File: src/rtl/pet_feeder_pkg.sv
// Shared definitions for the pet feeder and its keypad front end:
// option codes, key classes and the scanner state encoding.
package pet_feeder_pkg;

    // Option codes carried on keyboard_option
    localparam logic [2:0] IDLE      = 3'd0;
    localparam logic [2:0] POUR_FOOD = 3'd1;
    localparam logic [2:0] STOP_FOOD = 3'd2;
    localparam logic [2:0] INTERVAL  = 3'd3;
    localparam logic [2:0] RESET     = 3'd4;

    typedef enum logic [1:0] {
        KEY_NONE   = 2'd0,
        KEY_DIGIT  = 2'd1,
        KEY_OPTION = 2'd2
    } key_class_t;

    typedef enum logic [1:0] {
        SCAN         = 2'd0,
        DEBOUNCE     = 2'd1,
        REPORT       = 2'd2,
        WAIT_RELEASE = 2'd3
    } scan_state_t;

    // True when exactly one of the four bits is set
    function automatic logic is_onehot4(input logic [3:0] v);
        return (v != 4'd0) && ((v & (v - 4'd1)) == 4'd0);
    endfunction

    // Index of the set bit of a one-hot nibble (lowest set bit otherwise)
    function automatic logic [1:0] onehot_index4(input logic [3:0] v);
        logic [1:0] idx;
        idx = 2'd0;
        if (v[3]) idx = 2'd3;
        if (v[2]) idx = 2'd2;
        if (v[1]) idx = 2'd1;
        if (v[0]) idx = 2'd0;
        return idx;
    endfunction

endpackage

File: src/rtl/keypad_decoder.sv
// Combinational map from (row, column) of a 4x4 keypad to a key class and
// value. Digit keys give 0-9, the letter column and '*' give option codes,
// '#' gives KEY_NONE.
module keypad_decoder
    import pet_feeder_pkg::*;
(
    input  logic [1:0] row,
    input  logic [1:0] col,
    output key_class_t key_class,
    output logic [3:0] value
);

    // Decode the key position
    always_comb begin
        key_class = KEY_DIGIT;
        value     = 4'd0;
        if (col == 2'd3) begin
            key_class = KEY_OPTION;
            case (row)
                2'd0:    value = {1'b0, POUR_FOOD};
                2'd1:    value = {1'b0, STOP_FOOD};
                2'd2:    value = {1'b0, INTERVAL};
                default: value = {1'b0, RESET};
            endcase
        end else if (row == 2'd3) begin
            case (col)
                2'd0: begin
                    key_class = KEY_OPTION;
                    value     = {1'b0, IDLE};
                end
                2'd1: begin
                    key_class = KEY_DIGIT;
                    value     = 4'd0;
                end
                default: begin
                    key_class = KEY_NONE;
                    value     = 4'd0;
                end
            endcase
        end else begin
            // Rows 0-2, columns 0-2 hold digits 1-9 in reading order
            value = ({2'b00, row} * 4'd3) + {2'b00, col} + 4'd1;
        end
    end

endmodule

File: src/rtl/keypad_scanner.sv
// 4x4 keypad scanner: drives one column at a time, synchronizes and
// debounces the row returns, and reports each accepted key once as a
// digit or option update with a one-cycle enable.
module keypad_scanner
    import pet_feeder_pkg::*;
#(
    parameter int SCAN_DIV        = 50000,
    parameter int DEBOUNCE_CYCLES = 500000
)
(
    input  logic       clock,
    input  logic       reset,
    input  logic [3:0] kp_rows,
    output logic [3:0] kp_cols,
    output logic [2:0] keyboard_option,
    output logic       option_enable,
    output logic [3:0] keyboard_digit,
    output logic       digit_enable,
    output logic       key_pressed
);

    localparam int DW = $clog2(SCAN_DIV);
    localparam int CW = $clog2(DEBOUNCE_CYCLES + 1);
    localparam logic [DW-1:0] DWELL_LAST = DW'(SCAN_DIV - 1);
    localparam logic [CW-1:0] CNT_LAST   = CW'(DEBOUNCE_CYCLES - 1);

    logic [3:0]    rows_m, rows_s;
    scan_state_t   state, state_next;
    logic [DW-1:0] dwell;
    logic [CW-1:0] cnt;
    logic [1:0]    row_idx, col_idx;
    key_class_t    key_class;
    logic [3:0]    key_value;

    logic dwell_done, row_single, row_match, no_rows, cnt_done;
    logic dwell_clr, dwell_inc, rotate, latch, cnt_clr, cnt_inc;
    logic do_report, do_release;

    assign dwell_done = (dwell == DWELL_LAST);
    assign row_single = is_onehot4(rows_s);
    assign row_match  = (rows_s == (4'b0001 << row_idx));
    assign no_rows    = (rows_s == 4'd0);
    assign cnt_done   = (cnt == CNT_LAST);

    keypad_decoder u_decoder (
        .row       (row_idx),
        .col       (col_idx),
        .key_class (key_class),
        .value     (key_value)
    );

    // Two-flop synchronizer for the asynchronous row returns
    always_ff @(posedge clock or posedge reset) begin
        if (reset) begin
            rows_m <= 4'd0;
            rows_s <= 4'd0;
        end else begin
            rows_m <= kp_rows;
            rows_s <= rows_m;
        end
    end

    // State register
    always_ff @(posedge clock or posedge reset) begin
        if (reset) state <= SCAN;
        else       state <= state_next;
    end

    // Next-state logic
    always_comb begin
        state_next = state;
        case (state)
            SCAN:         if (dwell_done && row_single) state_next = DEBOUNCE;
            DEBOUNCE:     if (!row_match)               state_next = SCAN;
                          else if (cnt_done)            state_next = REPORT;
            REPORT:                                     state_next = WAIT_RELEASE;
            WAIT_RELEASE: if (no_rows && cnt_done)      state_next = SCAN;
            default:                                    state_next = SCAN;
        endcase
    end

    // Per-state actions on counters, column drive and outputs
    always_comb begin
        dwell_clr  = 1'b0;
        dwell_inc  = 1'b0;
        rotate     = 1'b0;
        latch      = 1'b0;
        cnt_clr    = 1'b0;
        cnt_inc    = 1'b0;
        do_report  = 1'b0;
        do_release = 1'b0;
        case (state)
            SCAN: begin
                if (dwell_done) begin
                    dwell_clr = 1'b1;
                    if (row_single) begin
                        latch   = 1'b1;
                        cnt_clr = 1'b1;
                    end else begin
                        rotate = 1'b1;
                    end
                end else begin
                    dwell_inc = 1'b1;
                end
            end
            DEBOUNCE: begin
                if (!row_match) begin
                    dwell_clr = 1'b1;
                    cnt_clr   = 1'b1;
                end else if (cnt_done) begin
                    cnt_clr = 1'b1;
                end else begin
                    cnt_inc = 1'b1;
                end
            end
            REPORT: begin
                do_report = 1'b1;
                cnt_clr   = 1'b1;
            end
            WAIT_RELEASE: begin
                if (!no_rows) begin
                    cnt_clr = 1'b1;
                end else if (cnt_done) begin
                    do_release = 1'b1;
                    rotate     = 1'b1;
                    dwell_clr  = 1'b1;
                    cnt_clr    = 1'b1;
                end else begin
                    cnt_inc = 1'b1;
                end
            end
            default: ;
        endcase
    end

    // Dwell and debounce counters, column rotation, latched key position
    always_ff @(posedge clock or posedge reset) begin
        if (reset) begin
            dwell   <= '0;
            cnt     <= '0;
            kp_cols <= 4'b0001;
            row_idx <= 2'd0;
            col_idx <= 2'd0;
        end else begin
            if (dwell_clr)      dwell <= '0;
            else if (dwell_inc) dwell <= dwell + DW'(1);
            if (cnt_clr)        cnt <= '0;
            else if (cnt_inc)   cnt <= cnt + CW'(1);
            if (rotate)         kp_cols <= {kp_cols[2:0], kp_cols[3]};
            if (latch) begin
                row_idx <= onehot_index4(rows_s);
                col_idx <= onehot_index4(kp_cols);
            end
        end
    end

    // Registered keyboard outputs and one-cycle enables
    always_ff @(posedge clock or posedge reset) begin
        if (reset) begin
            keyboard_option <= IDLE;
            keyboard_digit  <= 4'd0;
            option_enable   <= 1'b0;
            digit_enable    <= 1'b0;
            key_pressed     <= 1'b0;
        end else begin
            option_enable <= 1'b0;
            digit_enable  <= 1'b0;
            if (do_report) begin
                key_pressed <= 1'b1;
                if (key_class == KEY_DIGIT) begin
                    keyboard_digit <= key_value;
                    digit_enable   <= 1'b1;
                end else if (key_class == KEY_OPTION) begin
                    keyboard_option <= key_value[2:0];
                    option_enable   <= 1'b1;
                end
            end else if (do_release) begin
                key_pressed <= 1'b0;
            end
        end
    end

endmodule

File: config.mk
export PLATFORM = asap7
export DESIGN_NAME = keypad_scanner
export DESIGN_NICKNAME = d
export VERILOG_FILES = /design/src/rtl/pet_feeder_pkg.sv /design/src/rtl/keypad_decoder.sv /design/src/rtl/keypad_scanner.sv
export SDC_FILE = /design/constraint.sdc
export NUM_CORES = 1
export LEC_CHECK = 0
export ABC_AREA = 0
export BUFFER_PORTS_ARGS = -buffer_cell BUFx4_ASAP7_75t_R
export CAP_MARGIN = 10
export CORE_MARGIN = 1
export CORE_UTILIZATION = 39
export CORNER = BC
export CTS_CLUSTER_SIZE = 20
export DETAILED_ROUTE_END_ITERATION = 12
export GPL_ROUTABILITY_DRIVEN = 0
export GPL_TIMING_DRIVEN = 0
export PLACE_DENSITY = 0.56
export RECOVER_POWER = 100
export SYNTH_ARGS = -nofsm -noshare
export SYNTH_HDL_FRONTEND = slang
export SYNTH_SLANG_ARGS = --single-unit
File: constraint.sdc
# times in ps, capacitances in fF
create_clock -name clock -period 240 [get_ports clock]
set_input_delay 0 -clock clock [delete_from_list [all_inputs] [get_ports clock]]
set_output_delay 0 -clock clock [all_outputs]
set_load 3 [all_outputs]
Yosys cells after proc, flatten, opt, wreduce, memory -nomap -nowiden:

Index checks and enable logic that the tools add are counted.

* ROM bits: 0
* memories: 0
* latch bits: 0
* bits of input ports: 6
* register bits after elaboration: 63
* RAM bits: 0
* word-level logic and storage cells: 105

* bitwise gates (word level): 2
* multiplexer cells: 52
* div/mod/pow operators: 0
* shifts and indexed selects: 1
* add/subtract/negate cells: 5
* order comparisons: 0
* $mul: 1
* reductions and logical operators: 15
* equal/unequal tests: 16

Operators by type and width (number)
* $mux 19: 2
* $mux 16: 2
* $mux 2: 14
* $mux 1: 25
* $add 19x1->19 const B: 1
* $eq 19x19->1 const B: 1
* $add 16x1->16 const B: 1
* $eq 16x16->1 const B: 1
* $eq 2x2->1 const B: 6
* $pmux 3 s3: 1
* $eq 2x1->1 const B: 4
* $logic_not 4->1: 2
* $mux 4: 2
* $pmux 2 s4: 1
* $logic_not 2->1: 3
* $reduce_and 3->1: 2
* $reduce_bool 2->1: 3
* $add 4x1->4 const B: 1
* $add 4x2->4: 1
* $and 4x4->4: 1
* $eq 4x4->1: 1
* $mul 2x2->4 const B: 1
* $ne 2x2->1 const B: 2
* $pmux 1 s2: 2
* other kinds (10): 12

Logic depth before layout (Yosys ltp):

* word-level depth: 8
* depth in mapped cells: 9
* gate-level depth less buffers: 6

Hierarchy:

From an unflattened synthesis, not the netlist that was laid out.

* cell total of the unflattened synthesis: 389
* area total of the unflattened synthesis: 54.106 sq um

By module, submodules not included
* keypad_scanner: instances 1, area each 51.919 sq um, cells an instance 366
* keypad_decoder: instances 1, area each 2.187 sq um, cells an instance 23

Worst setup path after synthesis:

OpenSTA, ideal clock, no wires.

* path kind: register to register
* start: register dwell[0]
* end: register dwell[15]
* path slack: 7.0 ps
* cell stages (with the launch flop): 8
* clock period less this slack: 233.0 ps
* arrival time: 218.4 ps
* required time: 225.4 ps
* cell sequence: DFFASRHQNx1 -> OR4x1 -> OR5x1 -> BUFx2 -> OR4x1 -> NOR2x1 -> XNOR2x2 -> AND2x2

* word-level cells in the longest chain between the ends: 4

Ends and longest elaborated chain
* from (decl): line keypad_scanner.sv:29 `logic [DW-1:0] dwell;`
* from (signal assigned): line keypad_scanner.sv:146 `else if (dwell_inc) dwell <= dwell + DW'(1);`
* parallel branches: the longest is 4 deep, another holds $add 16x1->16

Several ways; the timed one is not identified. The select of a mux whose other input is x is not followed.
A chain may end at the register's enable or synchronous reset.

Worst setup path after layout:

* start: register cnt[10]
* end: register kp_cols[2]

* word-level cells in the longest chain between the ends: 4

Ends and longest elaborated chain
* from (decl): line keypad_scanner.sv:30 `logic [CW-1:0] cnt;`
* from (signal assigned): line keypad_scanner.sv:148 `else if (cnt_inc) cnt <= cnt + CW'(1);`
* $eq 19x19->1: line keypad_scanner.sv:43 `assign cnt_done = (cnt == CNT_LAST);`
* $mux 1: line keypad_scanner.sv:123 `end else if (cnt_done) begin`
* $mux 1: line keypad_scanner.sv:121 `if (!no_rows) begin`
* $pmux 1 s2: line keypad_scanner.sv:92 `case (state)`
* to (signal assigned): line keypad_scanner.sv:149 `if (rotate) kp_cols <= {kp_cols[2:0], kp_cols[3]};`
* to (decl): line keypad_scanner.sv:14 `output logic [3:0] kp_cols,`

No other way between the ends.

==> flow_metrics.py <==
metrics = {
    "outcome": {
        "outcome": "finished clean",
    },
    "die": {
        "die-area_um2": 185,
        "io_pins": 20,
        "core_um2": 131,
        "die_h_um": 13.6,
        "start_util_pct": 40.1,
        "dieWidth_um": 13.6,
        "num_rows": 42,
    },
    "critical_path": {
        "endpoint": "kp_cols[2]",
        "cp_common_cell": "AND5x1",
        "reg2regPathDepth": 6,
        "crit_path_cell_trace": "AND4x1, AND5x1, AND5x1, AO21x1, BUFx2, OA21x2",
        "crit_path_end_kind": "flop",
        "critical_path_arrival_ps": 266,
        "crit_family": "simple AND/OR/NAND/NOR gates",
        "worstPathRequired_ps": 273,
        "r2r-end": "kp_cols[2]",
        "worst-path-buf-inv": 1,
        "critical_path_peak_fanout": 8,
        "slowest_delay_ps": 55,
        "reg2reg_from": "cnt[10]",
        "cp.depth": 6,
        "critPathKind": "reg2reg",
        "r2r_slack_ps": 7,
        "crit_start": "cnt[10]",
        "slowest_stage": "DFFASRHQNx1",
        "cp-start-kind": "flop",
    },
    "detailed_routing": {
        "routed-wl-m3_um": 481,
        "antenna_left": 0,
        "drtIter0Drc": 86,
        "wl_m4_um": 61,
        "num_vias": 3709,
        "dr.pass1.iters": 4,
        "routed.top_layer": "M5",
        "m2_length_um": 407,
        "wire_per_inst_um": 1.64,
        "drc": 0,
        "viasPerCell": 6.32,
        "wl_um": 965,
    },
    "clocking": {
        "clock-sinks": 63,
        "clock_path_buffers": 2,
        "cts_buffers": 9,
        "cts_tree": "done",
        "clock_latency_ps": 46,
        "path_clk_slew_ps": 15,
        "cts_root_buf": "BUFx4",
        "htree_num_levels": 3,
    },
    "timing": {
        "finalClockSkew_ps": 2.45,
        "max_freq_mhz": 4290,
        "finalSetupViolCount": 0,
        "rsz0062_at_grt": "no",
        "fin_ws_ps": 6.65,
        "post-route-period-util_pct": 97.2,
        "maxSlewViolCount": 0,
        "worst_pin_slew_ps": 197,
        "hold_violations": 0,
        "maxSlewHeadroom_pct": 38.3,
        "post-route-min-period_ps": 233,
        "whs_ps": 5.68,
    },
    "synthesis": {
        "synth-seq-cells": 63,
        "synth_comb_area_leader": "simple AND/OR/NAND/NOR gates",
        "yosysWarnings": 1,
        "synth.distinct_cells": 34,
        "ys_seq_area_share_pct": 45.4,
        "yosys.area_share.adder_pct": 0,
        "syn_inst": 371,
        "ys_async_sr_fraction_pct": 100,
        "yosys.area_share.simple_pct": 25.8,
        "synth-compound-area-share_pct": 17.1,
        "synth_ff_type": "DFFASRHQNx1",
        "avgSynthCellArea_um2": 0.142,
        "synth_xor_area_share_pct": 4.30,
        "netlist_area_um2": 52.6,
    },
    "power_and_ir_drop": {
        "vdd_drop_max_mv": 3.28,
        "powerDensity_nw_per_um2": 9630,
        "p_leak_nw": 35.0,
    },
    "placed_design": {
        "portBuffers": 19,
        "dpl_worst_slack_ps": -7.67,
        "hpwlAfterDp_um": 665,
        "placed_area_um2": 60.0,
        "post-place-cells": 537,
    },
    "grt": {
        "grt_use_total_pct": 6.81,
        "grt_max_degree": 34,
        "grt_pass1_vias": 3443,
        "gr-total-overflow": 0,
        "grt_pass1_wl_mm": 1.60,
    },
    "cells_and_area": {
        "stdcell_count": 587,
        "synthToLayoutAreaGrowth_pct": 22.6,
        "post-route-util_pct": 49.2,
        "diodes": 0,
        "final_nets": 504,
        "drive_above_1_share_pct": 31.2,
        "fin_area_um2": 64.5,
        "final_cell_mix": "DFFASRHQNx1 (63), TIEHIx1 (63), INVx1 (52)",
    },
    "flow_run": {
        "maxCapViolations": 0,
    },
    "worst_hold_path": {
        "hp-class": "in2reg",
    },
}
-- worst min path at each step --
stage	startpoint	end	slack (ps)	depth (start not counted)
global route	kp_rows[2]	rows_m[2]	2	5
global placement	kp_rows[2]	rows_m[2]	6	1
floorplan	kp_rows[0]	rows_m[0]	-10	0
finish	kp_rows[0]	rows_m[0]	6	5
CTS	reset	kp_cols[2]	1	4
detailed placement	kp_rows[1]	rows_m[1]	6	1
-- worst reg2reg max path: cells and delay by family, from the launching register on --
family          cells  stage delay [ps]
flops               1               55
compound gates      2               38
simple gates        3              105
buf+inv             1               23
-- cell usage after synthesis, drive strengths merged (8+ instances only) --
library cell	n	share of area, %
OAI21	19	4.2
OR3	19	3.2
DFFASRHQN	63	45
INV	53	4.4
NAND2	23	3.8
OA21	11	2.1
AO21	20	3.3
AND3	27	4.7
OR4	9	1.7
AND4	11	2.2
XOR2	8	2.5
AND2	18	3.0
BUF	18	2.9
NOR2	18	3.1
OA211	15	3.3
-- registers in the layout, summed over array words and instances, names as in the netlist --
name,cells
col_idx,2
dwell,16
option_enable,1
rows_s,4
cnt,19
keyboard_digit,4
digit_enable,1
row_idx,2
state,2
kp_cols,4
rows_m,4
key_pressed,1
keyboard_option,3
-- where the power goes --
group	internal (mW)	switching (mW)
Clock	0.204	0.141
Combinational	0.0146	0.0258
Sequential	0.234	0.00162
-- layout make-up --
cell class | instances | area [µm²]
clock inverters | 1 | 0.0729
flip-flops and latches | 63 | 23.9
inverters | 53 | 2.33
well taps | 84 | 2.45
multi-input cells | 236 | 24.6
plain buffers | 18 | 1.60
fillers | 714 | 66.6
repair buffers | 54 | 4.83
tie cells | 63 | 2.76
clock buffers | 15 | 1.94
-- timing repair --
item / in CTS / in global routing
pin swaps: 0 / 1
setup buffers: 14 / 1
gates resized for setup: 0 / 5
setup endpoints to repair: 19 / 18
hold buffers: 18 / 1
endpoints found under the hold margin: 34 / 1
-- metrics by stage --
stage,setup TNS [ps],power [mW]
final,0,0.621
after global routing,0,0.642
after floorplan,0,0.267
after global placement,-18.1,0.273
after detailed placement,-34.5,0.275
after CTS,0,0.628
-- layer usage --
metal / vias to the layer above / GRT usage, %
M1: 1467 / -
M2: 2074 / 15.1
M3: 147 / 13.8
M4: 21 / 2.91
M5: 0 / 1.49
M6: 0 / 0
M7: - / 0
-- logic make-up after synthesis --
logic type,after synthesis
AOI/OAI and AO/OA,80
other,1
buffers and inverters,71
and+or+nand+nor,142
xor gates and xnor gates,14
DFF,63
Note: power is estimated with default switching activity, not from simulation.
